### src/rtl/regfile_writeback_unit_if.sv
// rtl/regfile_writeback_unit_if.sv - ALU/load/decode/regfile signal bundle for the writeback unit
interface regfile_writeback_unit_if;
  logic        alu_valid;
  logic [4:0]  alu_rd_address;
  logic [31:0] alu_result;
  logic        load_issue;
  logic [4:0]  load_issue_address;
  logic        load_valid;
  logic [4:0]  load_rd_address;
  logic [31:0] load_data;
  logic        load_ready;
  logic [4:0]  rs1_address;
  logic [4:0]  rs2_address;
  logic        hazard;
  logic [31:0] busy_vector;
  logic [31:0] rd;
  logic [4:0]  rd_address;
  logic        rd_write_enable;
  logic        waw_error;

  modport master (
    output alu_valid, alu_rd_address, alu_result,
    output load_issue, load_issue_address,
    output load_valid, load_rd_address, load_data,
    output rs1_address, rs2_address,
    input  load_ready, hazard, busy_vector,
    input  rd, rd_address, rd_write_enable, waw_error
  );

  modport slave (
    input  alu_valid, alu_rd_address, alu_result,
    input  load_issue, load_issue_address,
    input  load_valid, load_rd_address, load_data,
    input  rs1_address, rs2_address,
    output load_ready, hazard, busy_vector,
    output rd, rd_address, rd_write_enable, waw_error
  );
endinterface

### src/rtl/regfile_writeback_unit.sv
// rtl/regfile_writeback_unit.sv - regfile write-port arbiter with load skid buffer and pending-load scoreboard
module regfile_writeback_unit #(
  parameter int RV32I = 1
) (
  input  logic                    clock,
  input  logic                    reset,
  regfile_writeback_unit_if.slave wb
);
  localparam logic [4:0]  ADDR_MASK = (RV32I != 0) ? 5'h1f : 5'h0f;
  localparam logic [31:0] BUSY_MASK = (RV32I != 0) ? 32'hffff_ffff : 32'h0000_ffff;

  logic [4:0]  alu_addr, issue_addr, ret_addr, rs1_addr, rs2_addr;
  logic        skid_valid;
  logic [4:0]  skid_addr;
  logic [31:0] skid_data;
  logic [31:0] busy_q, busy_next;
  logic [31:0] rd_q;
  logic [4:0]  rd_addr_q;
  logic        rd_we_q, wb_is_load_q, waw_q;
  logic        load_ready, load_accept;
  logic        alu_blocked, issue_conflict, ret_unexpected;
  logic        win_en, win_load, skid_fill, skid_drain;
  logic [4:0]  win_addr;
  logic [31:0] win_data;

  assign alu_addr   = wb.alu_rd_address & ADDR_MASK;
  assign issue_addr = wb.load_issue_address & ADDR_MASK;
  assign ret_addr   = wb.load_rd_address & ADDR_MASK;
  assign rs1_addr   = wb.rs1_address & ADDR_MASK;
  assign rs2_addr   = wb.rs2_address & ADDR_MASK;

  assign load_ready  = reset && !skid_valid;
  assign load_accept = wb.load_valid && load_ready;

  // x0 is never marked busy, so these checks need no explicit x0 exclusion except for returns
  assign alu_blocked    = wb.alu_valid && busy_q[alu_addr];
  assign issue_conflict = wb.load_issue && (issue_addr != 5'd0) && busy_q[issue_addr];
  assign ret_unexpected = load_accept && (ret_addr != 5'd0) && !busy_q[ret_addr];

  always_comb begin
    win_en     = 1'b0;
    win_load   = 1'b0;
    win_addr   = ret_addr;
    win_data   = wb.load_data;
    skid_fill  = 1'b0;
    skid_drain = 1'b0;
    if (wb.alu_valid) begin
      win_en    = !alu_blocked && (alu_addr != 5'd0);
      win_addr  = alu_addr;
      win_data  = wb.alu_result;
      skid_fill = load_accept;
    end else if (skid_valid) begin
      win_en     = (skid_addr != 5'd0);
      win_load   = 1'b1;
      win_addr   = skid_addr;
      win_data   = skid_data;
      skid_drain = 1'b1;
    end else if (load_accept) begin
      win_en   = (ret_addr != 5'd0);
      win_load = 1'b1;
    end
  end

  // Clear follows the commit edge of a load writeback; a same-edge re-issue keeps the bit set
  always_comb begin
    busy_next = busy_q;
    if (rd_we_q && wb_is_load_q)
      busy_next[rd_addr_q] = 1'b0;
    if (wb.load_issue && (issue_addr != 5'd0))
      busy_next[issue_addr] = 1'b1;
    busy_next = busy_next & BUSY_MASK;
  end

  always_ff @(posedge clock) begin
    if (!reset) begin
      busy_q       <= '0;
      skid_valid   <= 1'b0;
      skid_addr    <= '0;
      skid_data    <= '0;
      rd_q         <= '0;
      rd_addr_q    <= '0;
      rd_we_q      <= 1'b0;
      wb_is_load_q <= 1'b0;
      waw_q        <= 1'b0;
    end else begin
      busy_q <= busy_next;
      if (skid_fill) begin
        skid_valid <= 1'b1;
        skid_addr  <= ret_addr;
        skid_data  <= wb.load_data;
      end else if (skid_drain) begin
        skid_valid <= 1'b0;
      end
      rd_we_q      <= win_en;
      wb_is_load_q <= win_load;
      if (win_en) begin
        rd_q      <= win_data;
        rd_addr_q <= win_addr;
      end
      if (alu_blocked || issue_conflict || ret_unexpected)
        waw_q <= 1'b1;
    end
  end

  assign wb.load_ready      = load_ready;
  assign wb.hazard          = ((rs1_addr != 5'd0) && busy_q[rs1_addr]) ||
                              ((rs2_addr != 5'd0) && busy_q[rs2_addr]);
  assign wb.busy_vector     = busy_q;
  assign wb.rd              = rd_q;
  assign wb.rd_address      = rd_addr_q;
  assign wb.rd_write_enable = rd_we_q;
  assign wb.waw_error       = waw_q;
endmodule

### src/flat_wrapper.sv
// flat-port wrapper written by rule: the top's interface ports become plain ports
module regfile_writeback_unit_flat 
#(
  parameter int RV32I = 1
)
  (clock, reset, wb_alu_valid, wb_alu_rd_address, wb_alu_result, wb_load_issue, wb_load_issue_address, wb_load_valid, wb_load_rd_address, wb_load_data, wb_rs1_address, wb_rs2_address, wb_load_ready, wb_hazard, wb_busy_vector, wb_rd, wb_rd_address, wb_rd_write_enable, wb_waw_error);
  regfile_writeback_unit_if wb_i ();
  input  logic clock;
  input  logic reset;
  input wire logic [$bits(wb_i.alu_valid)-1:0] wb_alu_valid;
  input wire logic [$bits(wb_i.alu_rd_address)-1:0] wb_alu_rd_address;
  input wire logic [$bits(wb_i.alu_result)-1:0] wb_alu_result;
  input wire logic [$bits(wb_i.load_issue)-1:0] wb_load_issue;
  input wire logic [$bits(wb_i.load_issue_address)-1:0] wb_load_issue_address;
  input wire logic [$bits(wb_i.load_valid)-1:0] wb_load_valid;
  input wire logic [$bits(wb_i.load_rd_address)-1:0] wb_load_rd_address;
  input wire logic [$bits(wb_i.load_data)-1:0] wb_load_data;
  input wire logic [$bits(wb_i.rs1_address)-1:0] wb_rs1_address;
  input wire logic [$bits(wb_i.rs2_address)-1:0] wb_rs2_address;
  output wire logic [$bits(wb_i.load_ready)-1:0] wb_load_ready;
  output wire logic [$bits(wb_i.hazard)-1:0] wb_hazard;
  output wire logic [$bits(wb_i.busy_vector)-1:0] wb_busy_vector;
  output wire logic [$bits(wb_i.rd)-1:0] wb_rd;
  output wire logic [$bits(wb_i.rd_address)-1:0] wb_rd_address;
  output wire logic [$bits(wb_i.rd_write_enable)-1:0] wb_rd_write_enable;
  output wire logic [$bits(wb_i.waw_error)-1:0] wb_waw_error;
  assign wb_i.alu_valid = wb_alu_valid;
  assign wb_i.alu_rd_address = wb_alu_rd_address;
  assign wb_i.alu_result = wb_alu_result;
  assign wb_i.load_issue = wb_load_issue;
  assign wb_i.load_issue_address = wb_load_issue_address;
  assign wb_i.load_valid = wb_load_valid;
  assign wb_i.load_rd_address = wb_load_rd_address;
  assign wb_i.load_data = wb_load_data;
  assign wb_i.rs1_address = wb_rs1_address;
  assign wb_i.rs2_address = wb_rs2_address;
  assign wb_load_ready = wb_i.load_ready;
  assign wb_hazard = wb_i.hazard;
  assign wb_busy_vector = wb_i.busy_vector;
  assign wb_rd = wb_i.rd;
  assign wb_rd_address = wb_i.rd_address;
  assign wb_rd_write_enable = wb_i.rd_write_enable;
  assign wb_waw_error = wb_i.waw_error;
  regfile_writeback_unit #(.RV32I(RV32I)) u_core (.clock(clock), .reset(reset), .wb(wb_i));
endmodule
### config.mk
export PLATFORM = asap7
export DESIGN_NAME = regfile_writeback_unit_flat
export DESIGN_NICKNAME = d
export VERILOG_FILES = /design/src/rtl/regfile_writeback_unit_if.sv /design/src/rtl/regfile_writeback_unit.sv /design/src/flat_wrapper.sv
export SDC_FILE = /design/constraint.sdc
export NUM_CORES = 1
export LEC_CHECK = 0
export ABC_AREA = 1
export BUFFER_PORTS_ARGS = -buffer_cell BUFx2_ASAP7_75t_R
export CORE_ASPECT_RATIO = 1.2
export CORE_MARGIN = 1
export CORE_UTILIZATION = 55
export CORNER = TC
export DETAILED_ROUTE_END_ITERATION = 12
export PLACE_DENSITY = 0.85
export RECOVER_POWER = 100
export SLEW_MARGIN = 30
export SYNTH_ARGS = -nofsm -noshare
export SYNTH_HDL_FRONTEND = slang
export SYNTH_SLANG_ARGS = --single-unit
### constraint.sdc
# times in ps, capacitances in fF
create_clock -name clock -period 400 [get_ports clock]
set_input_delay 40 -clock clock [delete_from_list [all_inputs] [get_ports clock]]
set_output_delay 40 -clock clock [all_outputs]
set_load 1 [all_outputs]
* Word-level counts from Yosys, hierarchy flattened *
Index checks and enable logic that the tools add are counted.

storage, ports and cells
  latch bits = 0
  memories = 0
  bits in writable memories = 0
  input bits = 94
  memory bits (read-only) = 0
  logic and storage cells = 78
  output and inout bits = 73
  register bits after elaboration = 110

operators by class
  $mul = 0
  equality and inequality tests = 0
  $add $sub $neg = 0
  reduce and logical (&&, ||, !) cells = 27
  divide/modulo/power cells = 0
  $lt $le $gt $ge = 8
  shift operators = 0
  bitwise gates (word level) = 4
  mux-type cells = 30

operators by type and width
  cell                                                                          count
  32-bit two-way mux                                                            4
  5-bit by 6-bit less-than comparator with 1-bit output, second input constant  6
  32-bit AND                                                                    1
  32-bit NOT                                                                    1
  32-bit OR                                                                     1
  5-bit nonzero test                                                            6
  1-bit binary-select mux with 5-bit select                                     5
  1-bit two-way mux                                                             17
  1-bit logical AND                                                             13
  1-bit demux with 5-bit select                                                 2
  5-bit by 1-bit >= comparator with 1-bit output, second input constant         2
  5-bit two-way mux                                                             2
  1-bit zero test                                                               3
  1-bit logical OR                                                              3
  2-bit nonzero test                                                            1
  2-bit OR reduction                                                            1
  1-bit NOT                                                                     1

* Longest topological paths before layout *
Gate-level depths: netlist of the first run.

  depth in word-level cells = 9
  gate-level depth with buffers = 13
  gate-level depth less buffers = 10

* Least setup slack after synthesis of the first run *
Ideal clock, no wire load.

  path kind = register to register
  from = register u_core.busy_q[13] (netlist: u_core.wb.busy_vector[13])
  to = register u_core.rd_q[10] (netlist: u_core.wb.rd[10])
  setup slack = 97.3 ps
  setup time = 21.5 ps
  path buffers = 2
  data arrival time = 281.2 ps
  clock period less this slack = 302.7 ps
  stages on the path, launching flop included = 13
  required time = 378.5 ps
  cell sequence = DFFHQNx1 -> INVx1 -> NAND2x1 -> OA21x2 -> OAI21x1 -> NAND2x1 -> AOI21x1 -> NOR2x1 -> AOI21x1 -> BUFx6f -> BUFx6f -> NAND2x1 -> AOI21x1

between the ends
  word-level cells in the longest chain between the ends = 6

RTL lines
  what                                       line                          text
  start, declared                            regfile_writeback_unit.sv:16  logic [31:0] busy_q, busy_next;
  start signal, assigned                     regfile_writeback_unit.sv:86  busy_q <= busy_next;
  1-bit binary-select mux with 5-bit select  regfile_writeback_unit.sv:36  assign alu_blocked = wb.alu_valid && busy_q[alu_addr];
  1-bit two-way mux (implied by the code)    regfile_writeback_unit.sv:36
  1-bit logical AND                          regfile_writeback_unit.sv:36
  1-bit zero test                            regfile_writeback_unit.sv:48  win_en = !alu_blocked && (alu_addr != 5'd0);
  1-bit logical AND                          regfile_writeback_unit.sv:48
  1-bit two-way mux                          regfile_writeback_unit.sv:47  if (wb.alu_valid) begin
  end signal, assigned                       regfile_writeback_unit.sv:97  rd_q <= win_data;
  end, declared                              regfile_writeback_unit.sv:17  logic [31:0] rd_q;

No other way between the ends. The select of a mux whose other input is x is not followed.
A chain may end at the register's enable or synchronous reset.

* Worst setup path after layout of the first run *
  from = register u_core.busy_q[19] (netlist: u_core.wb.busy_vector[19])
  to = output port wb_hazard

between the ends
  word-level cells in the longest chain between the ends = 4
  elaborated cells on any way between the ends = 7
  classes of those cells = 4 x mux; 3 x reduce/logical

RTL lines
  what                                                                 line                                                          text
  1-bit binary-select mux with 5-bit select, on equally long branches  regfile_writeback_unit.sv:106, regfile_writeback_unit.sv:107
  1-bit two-way mux, on equally long branches                          regfile_writeback_unit.sv:106, regfile_writeback_unit.sv:107
  1-bit logical AND, on equally long branches                          regfile_writeback_unit.sv:106, regfile_writeback_unit.sv:107
  1-bit logical OR (*)                                                 regfile_writeback_unit.sv:106                                 assign wb.hazard = ((rs1_addr != 5'd0) && busy_q[rs1_addr]) ||
  end, declared                                                        flat_wrapper.sv:21                                            output wire logic [$bits(wb_i.hazard)-1:0] wb_hazard;

Mark *: on every way between the ends. The rest lies on a longest branch, timed or not. The select of a mux whose other input is x is not followed.

==> flow_summary.toml, run 1 <==
[synthesis]
post_synth.cell_area_avg_sq_um = 0.112
synth_common_cells = "AO21x1, NAND2x1, AOI21x1"
synth-seq-area-share_pct = 28.3
synthCells = 1010
synth.most_common_cell = "AO21x1"
ys_top_cells_by_area = "DFFHQNx1, AO21x1, AOI21x1, NAND2x1, OAI21x1"
synth.largest_area_cell = "DFFHQNx1"
synth-main-ff-cell = "DFFHQNx1"
yosysWarnings = 1
netlist_area_sq_um = 113
yosys.area.top_type_share_pct = 28.3
synth.distinct_cells = 24
syn-num-nets = 1104
synth-seq-cells = 110
synth-async-reset-ratio_pct = 0

[clock_network]
root_buffer = "BUFx4"
cts_max_path_buffers = 2
clkTransAtPathRegs_ps = 33
cts_setup_buffers = 0
cts_hold_buffers = 31
cts_tree = "done"
ctsResizeCount = 0
numClockSinks = 110
htree_levels = 3
insertion_delay_ps = 69
numCtsBuffers = 9

[hold_path]
hp-start = "wb_load_rd_address[2]"
whs_path_depth = 2
hold_path.class = "input port to flop"
whs_endpoint = "u_core.skid_addr[2]"

[worst_setup_path]
end_kind = "output pin"
r2r_slack_ps = 43
cp.arrival_ps = 328
cp-start-kind = "flop"
r2r-end = "u_core.wb.rd_address[4]"
r2r_start = "u_core.wb.busy_vector[13]"
critPathKind = "flop to output pin"
r2r_cells = 11
worst_ep_required_time_ps = 360
crit_path_max_fanout = 5

[global_route]
grt_pass1_vias = 8800
grt_max_degree = 76
grt_overflow = 0
grt_use_total_pct = 12.9
grt_pass1_wl_mm = 4.46

[timing]
rsz0062_at_grt = "false"
hold_violations = 0
min_period_ps = 368
fin_crit_sh_pct = 91.9
relSlewSlack_pct = 11.4
skew_ps = 5.87
setup_viol = 0
tns_ps = 0
fmax_mhz = 2720
worst_pin_slew_ps = 283
slew_violations = 0
fin_hold_ws_ps = 7.96

[route]
postRouteAntennaNets = 0
wl_mm = 2.92
drtIter0Drc = 212
first_pass_iters = 4
drt-wirelength-per-cell_um = 2.26
drc = 0
num_vias = 9704
viasPerCell = 7.51

[floorplan]
io_pins = 167
rows = 57
start_util_pct = 56.4
coreArea_sq_um = 201
die_area_sq_um = 268
die_w_um = 15.1
die_h_um = 17.7

[placement]
numPortBuffers = 166
gp_congestion = 0.594
place_hpwl_mm = 2.16
place_inst = 1244

[final_layout]
antennaDiodeCount = 0
seqCellArea_sq_um = 32.1
multiInputGateArea_sq_um = 71.0
num-nets-final = 1268
stdcell_count = 1293
syn_to_final_growth_pct = 15.1
nFillCells = 1064
drive_above_1_share_pct = 29.2

[run_status]
status = "complete, no violations"

[power]
powerDensity_nw_per_um2 = 6060
ir_worst_vdd_uv = 2410
p_leak_nw = 112

[run]
drv_cap = 0
==> layer usage <==
metal	routed length, um	global-route usage (%)	part of all wire, %
M2	906	26.7	31
M3	1500	27.8	51
M4	365	3.69	12
M5	144	4.20	4.9
M6	1	0	0.034
M7	0	0	0
==> registers in the layout, indices dropped and copies added, names as in the netlist <==
name                       cells
u_core.wb.rd                  32
u_core.wb.rd_write_enable      1
u_core.wb.rd_address           5
u_core.skid_data              32
u_core.skid_valid              1
u_core.skid_addr               5
u_core.wb.waw_error            1
u_core.wb.busy_vector         32
u_core.wb_is_load_q            1
==> worst max-delay path, cell delays in order (launching register included) <==
cell      delay [ps]
DFFHQNx1          84
INVx1             33
OA21x2            31
AOI22x1           13
OR3x1             34
NAND3x1           16
NOR2x1            15
OAI21x1           13
BUFx2             20
==> kinds of logic (layout without fill, tap and decap cells) <==
family / Yosys count / after routing / synth area share, %
AO/OA/AOI/OAI: 430 / 430 / 40.0
buffers and inverters: 180 / 349 / 9.09
flip-flops: 110 / 110 / 28.3
AND/OR/NAND/NOR: 290 / 290 / 22.6
==> how the worst max path moves through the flow <==
stage / start / to / slack, ps / cells after the start
2_1_floorplan: u_core.wb.busy_vector[13] / u_core.wb.rd[10] / 97 / 12
3_3_place_gp: wb_alu_rd_address[0] / u_core.wb.rd[18] / 34 / 12
3_5_place_dp: wb_alu_rd_address[0] / u_core.wb.rd[27] / 27 / 12
4_1_cts: u_core.wb.busy_vector[19] / wb_hazard / 36 / 8
5_1_grt: u_core.wb.busy_vector[7] / wb_hazard / 24 / 8
6_report: u_core.wb.busy_vector[19] / wb_hazard / 32 / 8
==> stage by stage <==
stage | utilization [%] | power, mW | worst slack [ps] | cell area (sq um)
after floorplan | - | 0.528 | 97.3 | 113
after global placement | 62.5 | 0.569 | 33.6 | 126
after detailed placement | 62.5 | 0.571 | 27.0 | 126
after CTS | 65.0 | 0.789 | 36.0 | 131
after global routing | 64.9 | 0.809 | 23.9 | 131
final | 64.9 | 0.791 | 32.4 | 131
==> power breakdown <==
group | internal (mW) | leakage, nW | switching, mW
Sequential | 0.345 | 24.5 | 0.0114
Combinational | 0.0888 | 83.7 | 0.118
Clock | 0.110 | 3.32 | 0.117
Total | 0.544 | 112 | 0.246
==> final cells by class <==
class	count	area share [%]
Timing Repair Buffer	222	12.7
Sequential cell	110	24.6
Tap cell	114	2.55
Multi-Input combinational cell	720	54.4
Clock inverter	3	0.391
Inverter	111	3.75
Clock buffer	13	1.62
==> cell usage in the layout, fill, tap and decap left out, types with 2 or more instances in the layout <==
cell type / count
BUFx3: 5
DFFHQNx1: 109
NAND2x1: 140
AOI22x1: 18
NOR2x1: 76
INVx1: 109
BUFx6f: 5
INVx3: 2
BUFx24: 2
AND2x2: 39
BUFx2: 212
AO32x1: 5
AND3x1: 20
OAI21x1: 58
AOI21x1: 112
BUFx4: 9
OA211x2: 39
AO21x1: 173
OA21x2: 24
OR3x1: 11
Note: power is estimated with default switching activity, not from simulation.
==> inputs of run 2 (changes only) <==
--- a/config.mk
+++ b/config.mk
@@ -5,14 +5,13 @@
 export SDC_FILE = /design/constraint.sdc
 export NUM_CORES = 1
 export LEC_CHECK = 0
-export ABC_AREA = 1
 export BUFFER_PORTS_ARGS = -buffer_cell BUFx2_ASAP7_75t_R
 export CORE_ASPECT_RATIO = 1.2
 export CORE_MARGIN = 1
 export CORE_UTILIZATION = 55
 export CORNER = TC
 export DETAILED_ROUTE_END_ITERATION = 12
-export PLACE_DENSITY = 0.85
+export PLACE_DENSITY = 0.86
 export RECOVER_POWER = 100
 export SLEW_MARGIN = 30
 export SYNTH_ARGS = -nofsm -noshare
==> run 2 against run 1 <==
Effect of this change:
- die area decreased by 6.0%
- first-iteration DRC count increased by 80%
- worst setup slack got worse by 21 ps
- non-clock buffer count increased by 3
- count of clock-buffer cells in the layout increased by 1
- critical path type unchanged
==> flow_summary.toml, run 2 <==
[run_status]
status = "complete, no violations"

[clock_network]
root_buffer = "BUFx4"
cts_tree = "done"
cts_setup_buffers = 0
ctsResizeCount = 0
numCtsBuffers = 9
numClockSinks = 110
clkTransAtPathRegs_ps = 32
cts_max_path_buffers = 2
insertion_delay_ps = 69
htree_levels = 3

[floorplan]
rows = 55
start_util_pct = 56.6
die_w_um = 14.7
coreArea_sq_um = 187
die_area_sq_um = 252
io_pins = 167
die_h_um = 17.2

[final_layout]
postLayoutCellArea_sq_um = 121
num-nets-final = 1170
seqCellArea_sq_um = 32.1
multiInputGateArea_sq_um = 62.8
antennaDiodeCount = 0
drive_above_1_share_pct = 42.6
layout_commonest_cell = "BUFx2"
utilization_pct = 64.9
layout_common_cells = "BUFx2, OA211x2, NAND2x1, DFFHQNx1, INVx1"
nFillCells = 1020
syn_to_final_growth_pct = 14.6

[timing]
relSlewSlack_pct = 2.25
skew_ps = 5.60
setup_viol = 0
min_period_ps = 388
fmax_mhz = 2580
hold_violations = 0
fin_crit_sh_pct = 97.0
fin_hold_ws_ps = 7.08
tns_ps = 0
worst_pin_slew_ps = 313
slew_violations = 0
rsz0062_at_grt = "false"

[synthesis]
synth_xor_area_share_pct = 0
synth-seq-area-share_pct = 30.3
yosysWarnings = 1
synth_fa_ha_area_share_pct = 0
ys_top_cells_by_area = "DFFHQNx1, OA211x2, NAND2x1, AO21x1, OR3x1"
synth-seq-cells = 110
synth.distinct_cells = 29
synth-compound-area-share_pct = 33.7
netlist_area_sq_um = 106
synth-main-ff-cell = "DFFHQNx1"
synth_comb_area_leader = "compound AO/OA/AOI/OAI gates"
yosys.area.top_type_share_pct = 30.3
synth-async-reset-ratio_pct = 0
synth.most_common_cell = "OA211x2"
syn-num-nets = 1018
post_synth.cell_area_avg_sq_um = 0.114
synth.largest_area_cell = "DFFHQNx1"
synthCells = 924
yosys.area_share.simple_pct = 25.7
synth_common_cells = "OA211x2, NAND2x1, DFFHQNx1"

[global_route]
grt_max_degree = 84
grt_pass1_wl_mm = 4.20
grt_overflow = 0
grt_use_total_pct = 13.0
grt_pass1_vias = 8380

[placement]
numPortBuffers = 166
place_hpwl_mm = 1.99
gp_congestion = 0.633
placed_area_sq_um = 117

[worst_setup_path]
cpPeakStageDelay_ps = 69
cp_slowest_cell = "DFFHQNx1"
worst_ep_required_time_ps = 360
r2r-end = "u_core.wb.rd[31]"
critPathKind = "flop to output pin"
r2r_cells = 8
cp_cell_sequence = "BUFx2 > NAND2x1 > OA211x2 > OR3x1 > AND3x1 > OR3x1 > AO22x1 > BUFx2"
end_kind = "output pin"
cp-start-kind = "flop"
cp.arrival_ps = 348
r2r_start = "u_core.wb.busy_vector[28]"
r2r_slack_ps = 21
crit_path_max_fanout = 6

[route]
drt-wirelength-per-cell_um = 2.31
drtIter0Drc = 381
drc = 0
postRouteAntennaNets = 0
first_pass_iters = 4
wl_mm = 2.76
viasPerCell = 7.79
num_vias = 9275

[power]
powerDensity_nw_per_um2 = 6610
ir_worst_vdd_uv = 2500
power.total_uw = 801
p_leak_nw = 106

[hold_path]
whs_path_depth = 2
whs_endpoint = "u_core.skid_addr[2]"
hold_path.class = "input port to flop"
hp-start = "wb_load_rd_address[2]"

[run]
drv_cap = 0
run 2: cell families after synthesis:
kind of cell | after synthesis
AOI/OAI and AO/OA | 327
and+or+nand+nor | 307
buffers and inverters | 180
DFF | 110
run 2: how the worst max path moves through the flow:
stage / start / to / slack [ps]
after floorplan: u_core.wb.busy_vector[15] / u_core.wb.rd[10] / 87
after global placement: wb_alu_rd_address[0] / u_core.wb.rd_address[0] / 41
after detailed placement: wb_alu_rd_address[0] / u_core.wb.rd_address[0] / 36
after CTS: u_core.wb.busy_vector[29] / wb_hazard / 15
after global routing: u_core.wb.busy_vector[3] / wb_hazard / 3
final: u_core.wb.busy_vector[3] / wb_hazard / 12
run 2: cell type report:
type | instances | area share [%]
flip-flops and latches | 110 | 26.5
clock buffers | 14 | 1.58
inverters | 96 | 3.48
clock inverters | 2 | 0.325
multi-input cells | 634 | 51.9
well taps | 110 | 2.65
repair buffers | 225 | 13.7
run 2: worst max-delay path, delay by kind of cell, from the launching register on:
kind	cells	cell delay (ps)
and+or+nand+nor	4	84
buffers and inverters	2	59
DFF	1	69
AOI/OAI and AO/OA	2	63
run 2: what timing repair did:
action | CTS | global route
hold endpoints to repair | 26 | 8
setup endpoints to repair | 0 | 0
hold buffers | 26 | 7
run 2: through the flow:
stage / setup slack (ps) / std cells
after global placement: 40.6 / 1142
after global routing: 3.34 / 1191
after CTS: 15.3 / 1184
final: 11.9 / 1191
after detailed placement: 35.7 / 1142
after floorplan: 87.2 / 924
run 2: routing by layer:
metal | track usage [%] | routed length, um
M3 | 27.6 | 1420
M7 | 0 | 0
M6 | 0 | 0
M2 | 26.6 | 836
M4 | 4.15 | 371
M5 | 4.62 | 130
run 2: where the power goes:
group	switching [mW]	internal, mW	leakage, nW
Clock	0.110	0.0926	2.73
Combinational	0.110	0.121	78.5
Sequential	0.0128	0.355	24.6
Total	0.233	0.568	106
==> inputs of run 3 (changes only) <==
--- a/config.mk
+++ b/config.mk
@@ -8,10 +8,10 @@
 export BUFFER_PORTS_ARGS = -buffer_cell BUFx2_ASAP7_75t_R
 export CORE_ASPECT_RATIO = 1.2
 export CORE_MARGIN = 1
-export CORE_UTILIZATION = 55
+export CORE_UTILIZATION = 30
 export CORNER = TC
 export DETAILED_ROUTE_END_ITERATION = 12
-export PLACE_DENSITY = 0.86
+export PLACE_DENSITY = 0.55
 export RECOVER_POWER = 100
 export SLEW_MARGIN = 30
 export SYNTH_ARGS = -nofsm -noshare
==> run 3 against run 2 <==
Effect of this change:
- the run now ends with max-slew violations unresolved
- cell count increased by 3.7%
- total power decreased by 1.7%
- routed wire length increased by 16%
- largest power group unchanged
==> flow_summary.toml, run 3 (synthesis results as in run 2) <==
[route]
postRouteAntennaNets = 0
drc = 0
num_vias = 9201
drt-wirelength-per-cell_um = 2.59
drtIter0Drc = 225
wl_m2_mm = 1.25
first_pass_iters = 4
wl_mm = 3.20
viasPerCell = 7.45
wl_m4_um = 309
route.m3.wl_mm = 1.56

[final_layout]
postLayoutCellArea_sq_um = 123
antennaDiodeCount = 0
layout_common_cells = "BUFx2, OA211x2, NAND2x1, DFFHQNx1, INVx1"
layout_commonest_cell = "BUFx2"
syn_to_final_growth_pct = 16.2
nFillCells = 1773
utilization_pct = 35.5
stdcell_count = 1235
drive_above_1_share_pct = 42.9
num-nets-final = 1174

[worst_setup_path]
r2r_start = "u_core.wb.busy_vector[10]"
startpoint = "u_core.wb.busy_vector[10]"
critPathKind = "flop to flop"
cp.arrival_ps = 444
crit_path_max_fanout = 38
worst_ep_required_time_ps = 457
r2r-end = "u_core.wb.rd_address[2]"
r2r_slack_ps = 14
r2r_cells = 8
end_kind = "flop"
cp-start-kind = "flop"

[power]
intPower_uw = 540
seq_power_share_pct = 46.7
p_leak_nw = 107
switchingPower_uw = 248
powerDensity_nw_per_um2 = 6420
ir_worst_vdd_uv = 2200
combPwrFrac_pct = 29.6
p_clk_share_pct = 23.7
switching_share_pct = 31.5

[clock_network]
cts_tree = "done"
insertion_delay_ps = 71
numCtsBuffers = 9
clkTransAtPathRegs_ps = 33
cts_max_path_buffers = 2
htree_levels = 3
numClockSinks = 110
root_buffer = "BUFx4"

[global_route]
m2_usage_pct = 20.0
grt_busiest_layer = "M2"
grt_max_degree = 84
grt_pass1_wl_mm = 4.69
grtUsagem4_pct = 2.81
grt_use_total_pct = 8.82
m3_usage_pct = 17.9
grt_pass1_vias = 8106
grt_overflow = 0

[timing]
min_period_ps = 386
fin_hold_ws_ps = 6.72
setup_viol = 0
relSlewSlack_pct = -8.69
hold_violations = 0
fmax_mhz = 2590
slew_violations = 75
fin_crit_sh_pct = 96.6
skew_ps = 6.44
tns_ps = 0
rsz0062_at_grt = "false"
worst_pin_slew_ps = 348

[placement]
gp_congestion = 0.580
place_inst = 1181
placed_area_sq_um = 118
place_hpwl_mm = 2.30
numPortBuffers = 166

[floorplan]
io_pins = 167
start_util_pct = 30.6
die_w_um = 19.1
die_h_um = 22.6
rows = 75
coreArea_sq_um = 346
die_area_sq_um = 432

[hold_path]
hp-start = "wb_load_rd_address[4]"
hold_path.class = "input port to flop"
whs_endpoint = "u_core.skid_addr[4]"
whs_path_depth = 2

[run]
drv_cap = 0

[run_status]
status = "complete, but fails checks"
failed_checks = "max-slew violations"
[run 3: cell count changes in the layout (fill, tap and decap cells not counted), moves of 2 or more]
cell,previous run,this run
BUFx4f,3,0
BUFx6f,0,3
INVx6,0,3
DFFHQNx1,110,108
DFFHQNx2,0,2
[run 3: routing by layer]
metal | vias up | share of wire, %
M7 | - | 0
M5 | 0 | 2.7
M1 | 3539 | -
M2 | 5022 | 39
M3 | 573 | 49
M4 | 67 | 9.6
M6 | 0 | 0
[run 3: cell type report]
type                            instances  area [sq um]  share of cell area [%]
Multi-Input combinational cell        634          62.8                    51.2
Sequential cell                       110          32.1                    26.1
Inverter                               96          4.20                    3.42
Tap cell                              150          4.37                    3.56
Clock inverter                          5          1.02                   0.831
Timing Repair Buffer                  229          17.1                    13.9
Clock buffer                           11          1.20                   0.974
[run 3: stage by stage]
stage          power (mW)  setup slack, ps
3_5_place_dp        0.611             37.4
3_3_place_gp        0.610             38.6
6_report            0.788             13.6
2_1_floorplan       0.558             87.2
5_1_grt             0.812             1.97
4_1_cts             0.792             5.36
[run 3: what timing repair did]
action                                 in CTS  in global routing
pin swaps                                   0                  0
hold buffers                               33                  1
setup buffers                               0                  4
gates cloned                                0                  0
endpoints found under the hold margin      34                  1
setup endpoints to repair                   1                  1
gates resized for setup                     1                  1
[run 3: worst max-delay path by stage]
stage	endpoint	slack, ps
after detailed placement	u_core.wb.rd[21]	37
after global routing	wb_hazard	2
after CTS	wb_hazard	5
after global placement	u_core.wb.rd[25]	39
final	u_core.wb.rd_address[2]	14
after floorplan	u_core.wb.rd[10]	87
[run 3: critical path, cell delays in order, from the launching register on]
cell	delay (ps)
DFFHQNx1	79
INVx1	35
OA211x2	35
OR3x1	17
AND3x1	32
NOR3x1	24
NOR2x1	14
BUFx2	61
OA211x2	52
[run 3: power groups by stage]
stage / Clock (mW) / Sequential (mW) / Combinational [mW]
2_1_floorplan: 0 / 0.381 / 0.177
3_3_place_gp: 0 / 0.383 / 0.228
3_5_place_dp: 0 / 0.383 / 0.228
4_1_cts: 0.190 / 0.368 / 0.234
5_1_grt: 0.198 / 0.369 / 0.245
6_report: 0.187 / 0.368 / 0.233
